## config.mk

```make
export PLATFORM = asap7
export DESIGN_NAME = post_process_flat
export DESIGN_NICKNAME = d
export VERILOG_FILES = /design/src/rtl/post_process_if.sv /design/src/rtl/post_process.sv /design/src/flat_wrapper.sv
export SDC_FILE = /design/constraint.sdc
export NUM_CORES = 1
export LEC_CHECK = 0
export BUFFER_PORTS_ARGS = -buffer_cell BUFx2_ASAP7_75t_R
export CAP_MARGIN = 15
export CELL_PAD_IN_SITES_DETAIL_PLACEMENT = 2
export CELL_PAD_IN_SITES_GLOBAL_PLACEMENT = 2
export CORE_UTILIZATION = 43
export CORNER = TC
export CTS_BUF_LIST = BUFx2_ASAP7_75t_R
export DETAILED_ROUTE_END_ITERATION = 10
export PLACE_DENSITY_LB_ADDON = 0.1
export SYNTH_ARGS = -nofsm -noshare
export SYNTH_HDL_FRONTEND = slang
export SYNTH_SLANG_ARGS = --single-unit
```

## constraint.sdc

```tcl
# times in ps, capacitances in fF
create_clock -name clk -period 540 [get_ports clk]
set_input_delay 27 -clock clk [delete_from_list [all_inputs] [get_ports clk]]
set_output_delay 27 -clock clk [all_outputs]
set_load 1 [all_outputs]
```

## src/rtl/post_process_if.sv

```systemverilog
// Avalon-ST style streaming bundle: sink modport for consumers, src modport for producers.
interface avalonST #(
    parameter int DATA_WIDTH = 64
);
    localparam int EMPTY_W = $clog2(DATA_WIDTH / 8);

    logic                  valid;
    logic                  ready;
    logic                  sop;
    logic                  eop;
    logic                  error;
    logic [EMPTY_W-1:0]    empty;
    logic [DATA_WIDTH-1:0] data;

    modport sink (input valid, sop, eop, error, empty, data, output ready);
    modport src  (output valid, sop, eop, error, empty, data, input ready);
endinterface

```

## src/rtl/post_process.sv

```systemverilog
// Strips the routing header beat from each NoC packet, reports source/sequence,
// checks per-source sequence continuity and forwards the payload through a skid stage.
module post_process #(
    parameter int DATA_WIDTH = 64,
    parameter int NOC_RADIX  = 16,
    parameter int CHECK_SEQ  = 1
) (
    input  logic                            clk,
    input  logic                            reset,
    avalonST.sink                           in,
    avalonST.src                            out,
    output logic                            hdr_valid,
    output logic [3:0]                      hdr_src,
    output logic [32-$clog2(NOC_RADIX)-1:0] hdr_seq,
    output logic                            seq_err,
    output logic                            proto_err
);
    localparam int SEQ_W   = 32 - $clog2(NOC_RADIX);
    localparam int IDX_W   = $clog2(NOC_RADIX);
    localparam int EMPTY_W = $clog2(DATA_WIDTH / 8);

    typedef enum logic {HDR = 1'b0, PAYLOAD = 1'b1} state_t;

    typedef struct packed {
        logic                  sop;
        logic                  eop;
        logic                  error;
        logic [EMPTY_W-1:0]    empty;
        logic [DATA_WIDTH-1:0] data;
    } beat_t;

    state_t             state_reg, state_next;
    logic               first_beat_reg, first_beat_next;
    logic               ready_en_reg;
    logic               in_ready;

    logic               accept;
    logic               hdr_take;
    logic               fwd;
    logic               stray;
    logic               src_bad;
    logic               seq_mismatch;
    logic               proto_next;
    logic               out_free;

    logic [3:0]         src_w;
    logic [SEQ_W-1:0]   seq_w;
    logic [SEQ_W-1:0]   seq_exp;
    logic [IDX_W-1:0]   idx;
    beat_t              in_beat;

    logic               out_valid_reg;
    beat_t              out_beat_reg;
    logic               skid_valid_reg;
    beat_t              skid_beat_reg;

    logic [SEQ_W-1:0]   seq_tbl_reg [NOC_RADIX];

    logic               hdr_valid_reg;
    logic               seq_err_reg;
    logic               proto_err_reg;
    logic [3:0]         hdr_src_reg;
    logic [SEQ_W-1:0]   hdr_seq_reg;

    // Header field extraction; the sequence number is stored bit-reversed on the wire.
    assign src_w = in.data[DATA_WIDTH-2 -: 4];

    genvar gi;
    generate
        for (gi = 0; gi < SEQ_W; gi++) begin : g_seq_bits
            assign seq_w[gi] = in.data[DATA_WIDTH-6-gi];
        end
    endgenerate

    assign idx     = IDX_W'(src_w);
    assign src_bad = (32'(src_w) >= 32'(NOC_RADIX));
    assign seq_exp = seq_tbl_reg[idx];

    // ready_en_reg keeps the sink closed for the first cycle after reset.
    assign in_ready = ready_en_reg && !skid_valid_reg && !reset;
    assign out_free = !out_valid_reg || out.ready;

    // FSM: state register
    always_ff @(posedge clk) begin
        if (reset) begin
            state_reg      <= HDR;
            first_beat_reg <= 1'b0;
            ready_en_reg   <= 1'b0;
        end else begin
            state_reg      <= state_next;
            first_beat_reg <= first_beat_next;
            ready_en_reg   <= 1'b1;
        end
    end

    // FSM: next-state logic; any sop beat restarts packet framing regardless of state
    always_comb begin
        state_next      = state_reg;
        first_beat_next = first_beat_reg;
        if (hdr_take) begin
            state_next      = in.eop ? HDR : PAYLOAD;
            first_beat_next = !in.eop;
        end else if (fwd) begin
            first_beat_next = 1'b0;
            if (in.eop) begin
                state_next = HDR;
            end
        end
    end

    // FSM: output decode
    always_comb begin
        accept       = in.valid && in_ready;
        hdr_take     = accept && in.sop;
        fwd          = accept && !in.sop && (state_reg == PAYLOAD);
        stray        = accept && !in.sop && (state_reg == HDR);
        proto_next   = stray || (hdr_take && (in.eop || (state_reg == PAYLOAD) || src_bad));
        seq_mismatch = hdr_take && !src_bad && (CHECK_SEQ != 0) && (seq_w != seq_exp);
        in_beat.sop   = first_beat_reg;
        in_beat.eop   = in.eop;
        in_beat.error = in.error;
        in_beat.empty = in.empty;
        in_beat.data  = in.data;
    end

    // Expected-next sequence per source; always resynchronises to the received value.
    always_ff @(posedge clk) begin
        if (reset) begin
            for (int i = 0; i < NOC_RADIX; i++) begin
                seq_tbl_reg[i] <= '0;
            end
        end else if (hdr_take && !src_bad && (CHECK_SEQ != 0)) begin
            seq_tbl_reg[idx] <= seq_w + SEQ_W'(1);
        end
    end

    always_ff @(posedge clk) begin
        if (reset) begin
            hdr_valid_reg <= 1'b0;
            seq_err_reg   <= 1'b0;
            proto_err_reg <= 1'b0;
            hdr_src_reg   <= '0;
            hdr_seq_reg   <= '0;
        end else begin
            hdr_valid_reg <= hdr_take;
            seq_err_reg   <= seq_mismatch;
            proto_err_reg <= proto_next;
            if (hdr_take) begin
                hdr_src_reg <= src_w;
                hdr_seq_reg <= seq_w;
            end
        end
    end

    // Output register plus skid: the skid only fills when a beat lands on a stalled output,
    // and in_ready is already low whenever the skid holds data.
    always_ff @(posedge clk) begin
        if (reset) begin
            out_valid_reg  <= 1'b0;
            out_beat_reg   <= '0;
            skid_valid_reg <= 1'b0;
            skid_beat_reg  <= '0;
        end else if (out_free) begin
            if (skid_valid_reg) begin
                out_valid_reg  <= 1'b1;
                out_beat_reg   <= skid_beat_reg;
                skid_valid_reg <= 1'b0;
            end else if (fwd) begin
                out_valid_reg <= 1'b1;
                out_beat_reg  <= in_beat;
            end else begin
                out_valid_reg <= 1'b0;
            end
        end else if (fwd) begin
            skid_valid_reg <= 1'b1;
            skid_beat_reg  <= in_beat;
        end
    end

    assign in.ready  = in_ready;
    assign out.valid = out_valid_reg;
    assign out.sop   = out_beat_reg.sop;
    assign out.eop   = out_beat_reg.eop;
    assign out.error = out_beat_reg.error;
    assign out.empty = out_beat_reg.empty;
    assign out.data  = out_beat_reg.data;

    assign hdr_valid = hdr_valid_reg;
    assign hdr_src   = hdr_src_reg;
    assign hdr_seq   = hdr_seq_reg;
    assign seq_err   = seq_err_reg;
    assign proto_err = proto_err_reg;
endmodule

```

## src/flat_wrapper.sv

```systemverilog
// flat-port wrapper written by rule: the top's interface ports become plain ports
module post_process_flat 
#(
    parameter int DATA_WIDTH = 64,
    parameter int NOC_RADIX  = 16,
    parameter int CHECK_SEQ  = 1
)
  (clk, reset, hdr_valid, hdr_src, hdr_seq, seq_err, proto_err, in_valid, in_sop, in_eop, in_error, in_empty, in_data, in_ready, out_valid, out_sop, out_eop, out_error, out_empty, out_data, out_ready);
  avalonST #(.DATA_WIDTH(DATA_WIDTH)) in_i ();
  avalonST #(.DATA_WIDTH(DATA_WIDTH)) out_i ();
  input  logic clk;
  input  logic reset;
  output logic hdr_valid;
  output logic [3:0] hdr_src;
  output logic [32-$clog2(NOC_RADIX)-1:0] hdr_seq;
  output logic seq_err;
  output logic proto_err;
  input wire logic [$bits(in_i.valid)-1:0] in_valid;
  input wire logic [$bits(in_i.sop)-1:0] in_sop;
  input wire logic [$bits(in_i.eop)-1:0] in_eop;
  input wire logic [$bits(in_i.error)-1:0] in_error;
  input wire logic [$bits(in_i.empty)-1:0] in_empty;
  input wire logic [$bits(in_i.data)-1:0] in_data;
  output wire logic [$bits(in_i.ready)-1:0] in_ready;
  output wire logic [$bits(out_i.valid)-1:0] out_valid;
  output wire logic [$bits(out_i.sop)-1:0] out_sop;
  output wire logic [$bits(out_i.eop)-1:0] out_eop;
  output wire logic [$bits(out_i.error)-1:0] out_error;
  output wire logic [$bits(out_i.empty)-1:0] out_empty;
  output wire logic [$bits(out_i.data)-1:0] out_data;
  input wire logic [$bits(out_i.ready)-1:0] out_ready;
  assign in_i.valid = in_valid;
  assign in_i.sop = in_sop;
  assign in_i.eop = in_eop;
  assign in_i.error = in_error;
  assign in_i.empty = in_empty;
  assign in_i.data = in_data;
  assign in_ready = in_i.ready;
  assign out_valid = out_i.valid;
  assign out_sop = out_i.sop;
  assign out_eop = out_i.eop;
  assign out_error = out_i.error;
  assign out_empty = out_i.empty;
  assign out_data = out_i.data;
  assign out_i.ready = out_ready;
  post_process #(.DATA_WIDTH(DATA_WIDTH), .NOC_RADIX(NOC_RADIX), .CHECK_SEQ(CHECK_SEQ)) u_core (.clk(clk), .reset(reset), .in(in_i), .out(out_i), .hdr_valid(hdr_valid), .hdr_src(hdr_src), .hdr_seq(hdr_seq), .seq_err(seq_err), .proto_err(proto_err));
endmodule
```

==> impl_metrics.env, run 1 <==
export IMPL_status="finished, final reports clean"
export IMPL_initialDrtViolationCount=810
export IMPL_cts_tree="built"
export IMPL_worst_slew_pin_slew_ps=294.9
export IMPL_synth_area_leaders="DFFHQNx1 (42%), OAI21x1 (12%), OR3x1 (9.8%)"
export IMPL_initial_core_util=0.4316
export IMPL_syn_to_final_growth_pct=11.98
export IMPL_setup_tns_ps=0
export IMPL_crit_path_max_incr_delay_ps=71
export IMPL_fin_crit_sh=0.8456
export IMPL_grt_pass1_wl_mm=22.45
export IMPL_skew_ps=16.55
export IMPL_pin_count=181
export IMPL_cts_buffers=113
export IMPL_path_clk_slew_ps=33
export IMPL_core_um2=999.6
export IMPL_ant_nets=0
export IMPL_routed_wl_mm=16.47
export IMPL_io_buffers=180
export IMPL_yosys_top_cells_count="DFFHQNx1 (628), OR3x1 (484), OAI21x1 (449)"
export IMPL_fin_nets=3686
export IMPL_maxSlewHeadroom=0.07856
export IMPL_netlist_instances=3141
export IMPL_p_switching_w=0.0007403
export IMPL_power_density_nw_per_um2=5363
export IMPL_nFillCells=6268
export IMPL_syn_area_um2=431.4
export IMPL_stdcell_count=3990
export IMPL_hold_viol_final=0
export IMPL_die_w_um=33.67
export IMPL_clkPwrFrac=0.347
export IMPL_seq_area_frac_synth=0.4245
export IMPL_grt_use_total=0.1626
export IMPL_async_flop_share=0
export IMPL_drv_slew=0
export IMPL_rows=117
export IMPL_min_period_ps=456.6
export IMPL_largest_reg_flops=448
export IMPL_clk_latency_ps=133
export IMPL_setup_viol=0
export IMPL_crit_fanout=96
export IMPL_cts_root_buf="BUFx2"
export IMPL_design_die_area_um2=1134
export IMPL_vdd_ir_drop_worst_mv=1.939
export IMPL_first_pass_iters=4
export IMPL_ff_latch_area_um2=183.2
export IMPL_p_seq_frac=0.534
export IMPL_via_per_inst=9.161
export IMPL_grt_pass1_vias=32726
export IMPL_cts_setup_buffers=0
export IMPL_dp_cells=3345
export IMPL_synth_distinct_cells=37
export IMPL_cp_arrival_ps=572
export IMPL_crit_path_start_kind="flop"
export IMPL_rsz0062_at_grt="no"
export IMPL_cts_repair_resized=0
export IMPL_diodes=0
export IMPL_synth_top_area_cell="DFFHQNx1"
export IMPL_synth_seq_cells=628
export IMPL_crit_type="reg2reg"
export IMPL_reg2reg_depth=9
export IMPL_switching_share=0.2857
export IMPL_hold_path_class="in2reg"
export IMPL_required_ps=656
export IMPL_multi_input_area_um2=216.1
export IMPL_die_height_um=33.67
export IMPL_drv_cap=0
export IMPL_crit_path_top_delay_cell="DFFHQNx3"
export IMPL_cts_max_level=3
export IMPL_max_clock_path_buffers=3
export IMPL_drive_gt1_frac=0.4057
export IMPL_grt_max_degree=145
export IMPL_worstPathCellList="AND3x1 -> AND2x2 -> INVx1 -> OR3x1 -> OR3x1 -> BUFx6f -> NAND2x1 -> OA211x2 -> BUFx2"
export IMPL_clock_fmax_mhz=2190
export IMPL_synth_top_area_frac=0.4245
export IMPL_p_comb_frac=0.119
export IMPL_global_route_overflow_total=0
export IMPL_drc=0
export IMPL_end_kind="flop"
export IMPL_p_int_w=0.001850
export IMPL_whs_path_depth=6
export IMPL_clock_sinks=628
export IMPL_crit_top_cell="OR3x1"
export IMPL_syn_nets=3215
export IMPL_power_leakage_nw=454.9
export IMPL_ys_flop_type="DFFHQNx1"
export IMPL_cts_hold_buf=431
export IMPL_gp_congestion=0.5811
export IMPL_dp_hpwl_mm=8.308
export IMPL_avgSynthCellArea_um2=0.1373
export IMPL_ys_warn_count=1
export IMPL_route_detailed_wl_per_inst_um=4.128
export IMPL_vias=36554
export IMPL_synth_most_common_cell="DFFHQNx1"
power by group through the flow:
| stage | registers, W | clock network, W | logic [W] |
|---|---|---|---|
| 6_report | 0.00138 | 0.000899 | 0.000309 |
| 5_1_grt | 0.00138 | 0.000948 | 0.000316 |
| 3_3_place_gp | 0.00144 | 0 | 0.000253 |
| 4_1_cts | 0.00138 | 0.000873 | 0.000297 |
| 3_5_place_dp | 0.00144 | 0 | 0.000254 |
| 2_1_floorplan | 0.00144 | 0 | 0.000205 |
logic make-up (layout without fill, tap and decap cells):
| group | after synthesis | count (layout) | synth area share |
|---|---|---|---|
| simple gates | 923 | 923 | 0.1894 |
| flops | 628 | 628 | 0.4245 |
| compound gates | 1043 | 1043 | 0.2914 |
| xor+xnor | 54 | 54 | 0.02008 |
| buf+inv | 493 | 1049 | 0.07469 |
layout make-up:
type / instances / share of cell area
multi-input combinational: 2020 / 0.4473
sequential: 628 / 0.3791
timing repair buffer: 709 / 0.1132
clock buffer: 185 / 0.02792
tap: 293 / 0.01769
inverter: 140 / 0.01286
clock inverter: 15 / 0.001932
path summary, 6_finish.rpt:
check                   startpoint                        to  slack (ps)
min                    in_data[33]  u_core.skid_beat_reg[33]          18
max          u_core.skid_valid_reg  u_core.skid_beat_reg[26]          83
min reg2reg         u_core.out.sop            u_core.out.sop          60
max reg2reg  u_core.skid_valid_reg  u_core.skid_beat_reg[26]          83
layer usage:
metal | vias to the layer above | routed length, um | global-route usage
M5 | 8 | 400 | 0.03049
M7 | - | 2 | 0
M1 | 12094 | - | -
M4 | 331 | 1661 | 0.03594
M6 | 2 | 4 | 0
M3 | 2689 | 8362 | 0.3508
M2 | 21430 | 6040 | 0.3688
critical path: cells and delay by family (launching register included):
family | cells | cell delay, ps
flip-flops | 1 | 71
AO/OA/AOI/OAI | 1 | 36
buffers and inverters | 3 | 87
AND/OR/NAND/NOR | 5 | 195
per-stage QoR:
step / util / total power, W / area, um2 / hold slack [ps] / worst slack (ps)
floorplan: - / 0.001647 / 431.4 / 23.62 / 125.4
global placement: 0.4364 / 0.001694 / 436.2 / 47.83 / 72.02
detailed placement: 0.4364 / 0.001696 / 436.2 / 48.05 / 69.45
CTS: 0.4822 / 0.002553 / 482.1 / 0.6451 / 122.4
global route: 0.4833 / 0.002646 / 483.1 / -1.101 / 86.82
finish: 0.4833 / 0.002591 / 483.1 / 18.37 / 83.37
cell usage in the layout (no fill, tap or decap), types with 2 or more instances in the layout:
cell type  synthesis  routed
INVx4              0       2
OAI21x1          449     449
OAI22x1            3       3
INVx1            139     135
BUFx6f             2      26
INVx2              1      17
AOI211x1          76      76
BUFx3              5      59
AND4x1            11      11
AND3x1            33      33
OR2x2             59      59
OA22x2            31      31
OA222x2           24      24
AO211x2            4       4
OA211x2          212     212
AO221x1           17      17
AOI221x1           2       2
XNOR2x2           45      45
AND5x2             2       2
AO32x1            23      23
OA21x2            46      46
AOI21x1            5       5
OR5x1              8       8
NAND2x1          158     158
DFFHQNx1         628     627
AO21x1           130     129
AND2x2           149     149
XOR2x2             9       9
AO22x1            18      18
NOR2x1             8       8
OR4x1             11      11
OR3x1            484     484
BUFx2            343     807
(Power assumes the default switching activity.)
==> run 2: changes to the inputs <==
==> constraint.sdc (replaced) <==
# times in ps, capacitances in fF
create_clock -name clk -period 450 [get_ports clk]
set_input_delay 22.5 -clock clk [delete_from_list [all_inputs] [get_ports clk]]
set_output_delay 22.5 -clock clk [all_outputs]
set_load 1 [all_outputs]
==> run 2 against run 1 <==
- the run now ends with negative setup slack unresolved
- cell area increased by 0.71%
- non-clock buffer count up 24
- sequential power is 20% higher
- critical endpoint is now u_core.seq_tbl_reg[6][27]
- combinational power grew 22%
- count of clock-buffer cells in the layout fell by 6
- critical path depth up 3
- maximum frequency shrank 0.41%
- worst hold slack worse by 1.4 ps
- register-to-register slack worse by 92 ps
==> impl_metrics.env, run 2 (synthesized netlist as in run 1, its figures left out) <==
export IMPL_dr_wl_m4_mm=1.592
export IMPL_largest_reg_flops=448
export IMPL_fin_area_um2=486.5
export IMPL_vias=36031
export IMPL_grt_pass1_vias=32490
export IMPL_wl_m3_mm=8.347
export IMPL_gp_congestion=0.6043
export IMPL_cts_setup_buffers=0
export IMPL_drc=0
export IMPL_switching_share=0.2837
export IMPL_via_per_inst=8.976
export IMPL_setup_tns_ps=-67.96
export IMPL_grt_max_degree=150
export IMPL_crit_path_max_incr_delay_ps=68
export IMPL_ant_nets=0
export IMPL_cts_tree="built"
export IMPL_m2Wirelength_mm=5.961
export IMPL_min_period_ps=458.5
export IMPL_routed_wl_mm=16.30
export IMPL_die_w_um=33.67
export IMPL_clkPwrFrac=0.342
export IMPL_max_clock_path_buffers=3
export IMPL_post_dp_cell_area_um2=441.4
export IMPL_dp_cells=3396
export IMPL_required_ps=567
export IMPL_setup_viol=20
export IMPL_worstPathCellList="INVx1 -> AND3x1 -> AND2x2 -> BUFx2 -> NAND2x1 -> BUFx2 -> INVx2 -> AND3x1 -> AND2x2 -> BUFx3 -> OR3x1 -> OAI21x1"
export IMPL_die_height_um=33.67
export IMPL_vdd_ir_drop_worst_mv=1.832
export IMPL_path_clk_slew_ps=31
export IMPL_worstHoldStart="in_data[33]"
export IMPL_grt_use_total=0.1624
export IMPL_p_int_w=0.002215
export IMPL_initialDrtViolationCount=774
export IMPL_final_cell_mix="BUFx2 (773), DFFHQNx1 (627), OR3x1 (484)"
export IMPL_cts_root_buf="BUFx2"
export IMPL_clock_fmax_mhz=2181
export IMPL_crit_path_top_delay_cell="AND2x2"
export IMPL_fin_nets=3710
export IMPL_p_switching_w=0.0008772
export IMPL_global_route_overflow_total=0
export IMPL_skew_ps=11.95
export IMPL_pin_count=181
export IMPL_crit_path_start_kind="flop"
export IMPL_route_detailed_wl_per_inst_um=4.061
export IMPL_cts_repair_resized=0
export IMPL_cts_buffers=113
export IMPL_cts_hold_buf=404
export IMPL_drv_slew=0
export IMPL_drive_gt1_frac=0.4096
export IMPL_maxSlewHeadroom=0.1444
export IMPL_finalWorstSetupSlack_ps=-8.525
export IMPL_status="finished, violations left"
export IMPL_dp_hpwl_mm=8.808
export IMPL_io_buffers=180
export IMPL_crit_fanout=16
export IMPL_end_kind="flop"
export IMPL_crit_type="reg2reg"
export IMPL_rows=117
export IMPL_startpoint="u_core.ready_en_reg"
export IMPL_power_density_nw_per_um2=6357
export IMPL_p_seq_frac=0.536
export IMPL_hold_path_class="in2reg"
export IMPL_power_leakage_nw=461.6
export IMPL_hold_viol_final=0
export IMPL_drv_cap=0
export IMPL_violations="negative setup slack"
export IMPL_first_pass_iters=5
export IMPL_layout_commonest_cell="BUFx2"
export IMPL_cp_arrival_ps=575
export IMPL_worst_slew_pin_slew_ps=273.8
export IMPL_cts_max_level=3
export IMPL_fin_crit_sh=1.019
export IMPL_syn_to_final_growth_pct=12.77
export IMPL_r2r_start="u_core.ready_en_reg"
export IMPL_clock_sinks=628
export IMPL_clk_latency_ps=130
export IMPL_initial_core_util=0.4316
export IMPL_crit_family="simple AND/OR/NAND/NOR gates"
export IMPL_core_um2=999.6
export IMPL_p_comb_frac=0.122
export IMPL_path_buf_inv=5
export IMPL_post_place_ws_ps=8.728
export IMPL_design_die_area_um2=1134
export IMPL_stdcell_count=4014
export IMPL_grt_pass1_wl_mm=22.34
export IMPL_diodes=0
run 2: changes by cell type in the layout (fill, tap and decap cells not counted):
| cell | previous run | this run |
|---|---|---|
| BUFx10 | 1 | 2 |
| BUFx2 | 807 | 773 |
| BUFx24 | 0 | 1 |
| BUFx3 | 59 | 99 |
| BUFx6f | 26 | 36 |
| INVx2 | 17 | 25 |
| INVx4 | 2 | 0 |
run 2: stage by stage:
stage	util	power [W]	hold slack [ps]
floorplan	-	0.001976	19.12
global placement	0.4415	0.002038	42.77
detailed placement	0.4415	0.002040	42.91
CTS	0.4853	0.003054	0.7903
global route	0.4867	0.003161	-1.025
finish	0.4867	0.003092	16.97
run 2: layout make-up:
type	count	area [um2]
flip-flops and latches	628	183.2
clock inverters	21	1.225
clock buffers	179	13.05
multi-input cells	2020	216.1
repair buffers	733	58.23
well taps	293	8.544
fillers	6332	513.1
inverters	140	6.211
run 2: power by group through the flow:
stage / combinational, W / sequential, W / clock, W
2_1_floorplan: 0.000246 / 0.00173 / 0
3_3_place_gp: 0.000307 / 0.00173 / 0
3_5_place_dp: 0.000309 / 0.00173 / 0
4_1_cts: 0.000363 / 0.00166 / 0.00103
5_1_grt: 0.000385 / 0.00166 / 0.00112
6_report: 0.000376 / 0.00166 / 0.00106
run 2: worst paths after layout:
| kind | cells past startpoint | slack, ps | endpoint |
|---|---|---|---|
| worst max-delay path | 12 | -9 | u_core.seq_tbl_reg[6][27] |
| worst min-delay path | 6 | 17 | u_core.hdr_seq[25] |
| worst max register to register | 12 | -9 | u_core.seq_tbl_reg[6][27] |
| worst min register to register | 1 | 58 | u_core.out.data[49] |
run 2: worst min-delay path: stages:
cell     delay, ps
BUFx2           15
BUFx2           18
BUFx2           18
BUFx2           25
BUFx2           31
OA211x2         34
run 2: routing by layer:
layer,share of wire,global-route usage,vias to the layer above
M1,-,-,12142
M2,0.37,0.3709,21037
M3,0.51,0.3503,2534
M4,0.098,0.03149,316
M5,0.024,0.03251,2
M6,0.00018,0,0
M7,0,0,-
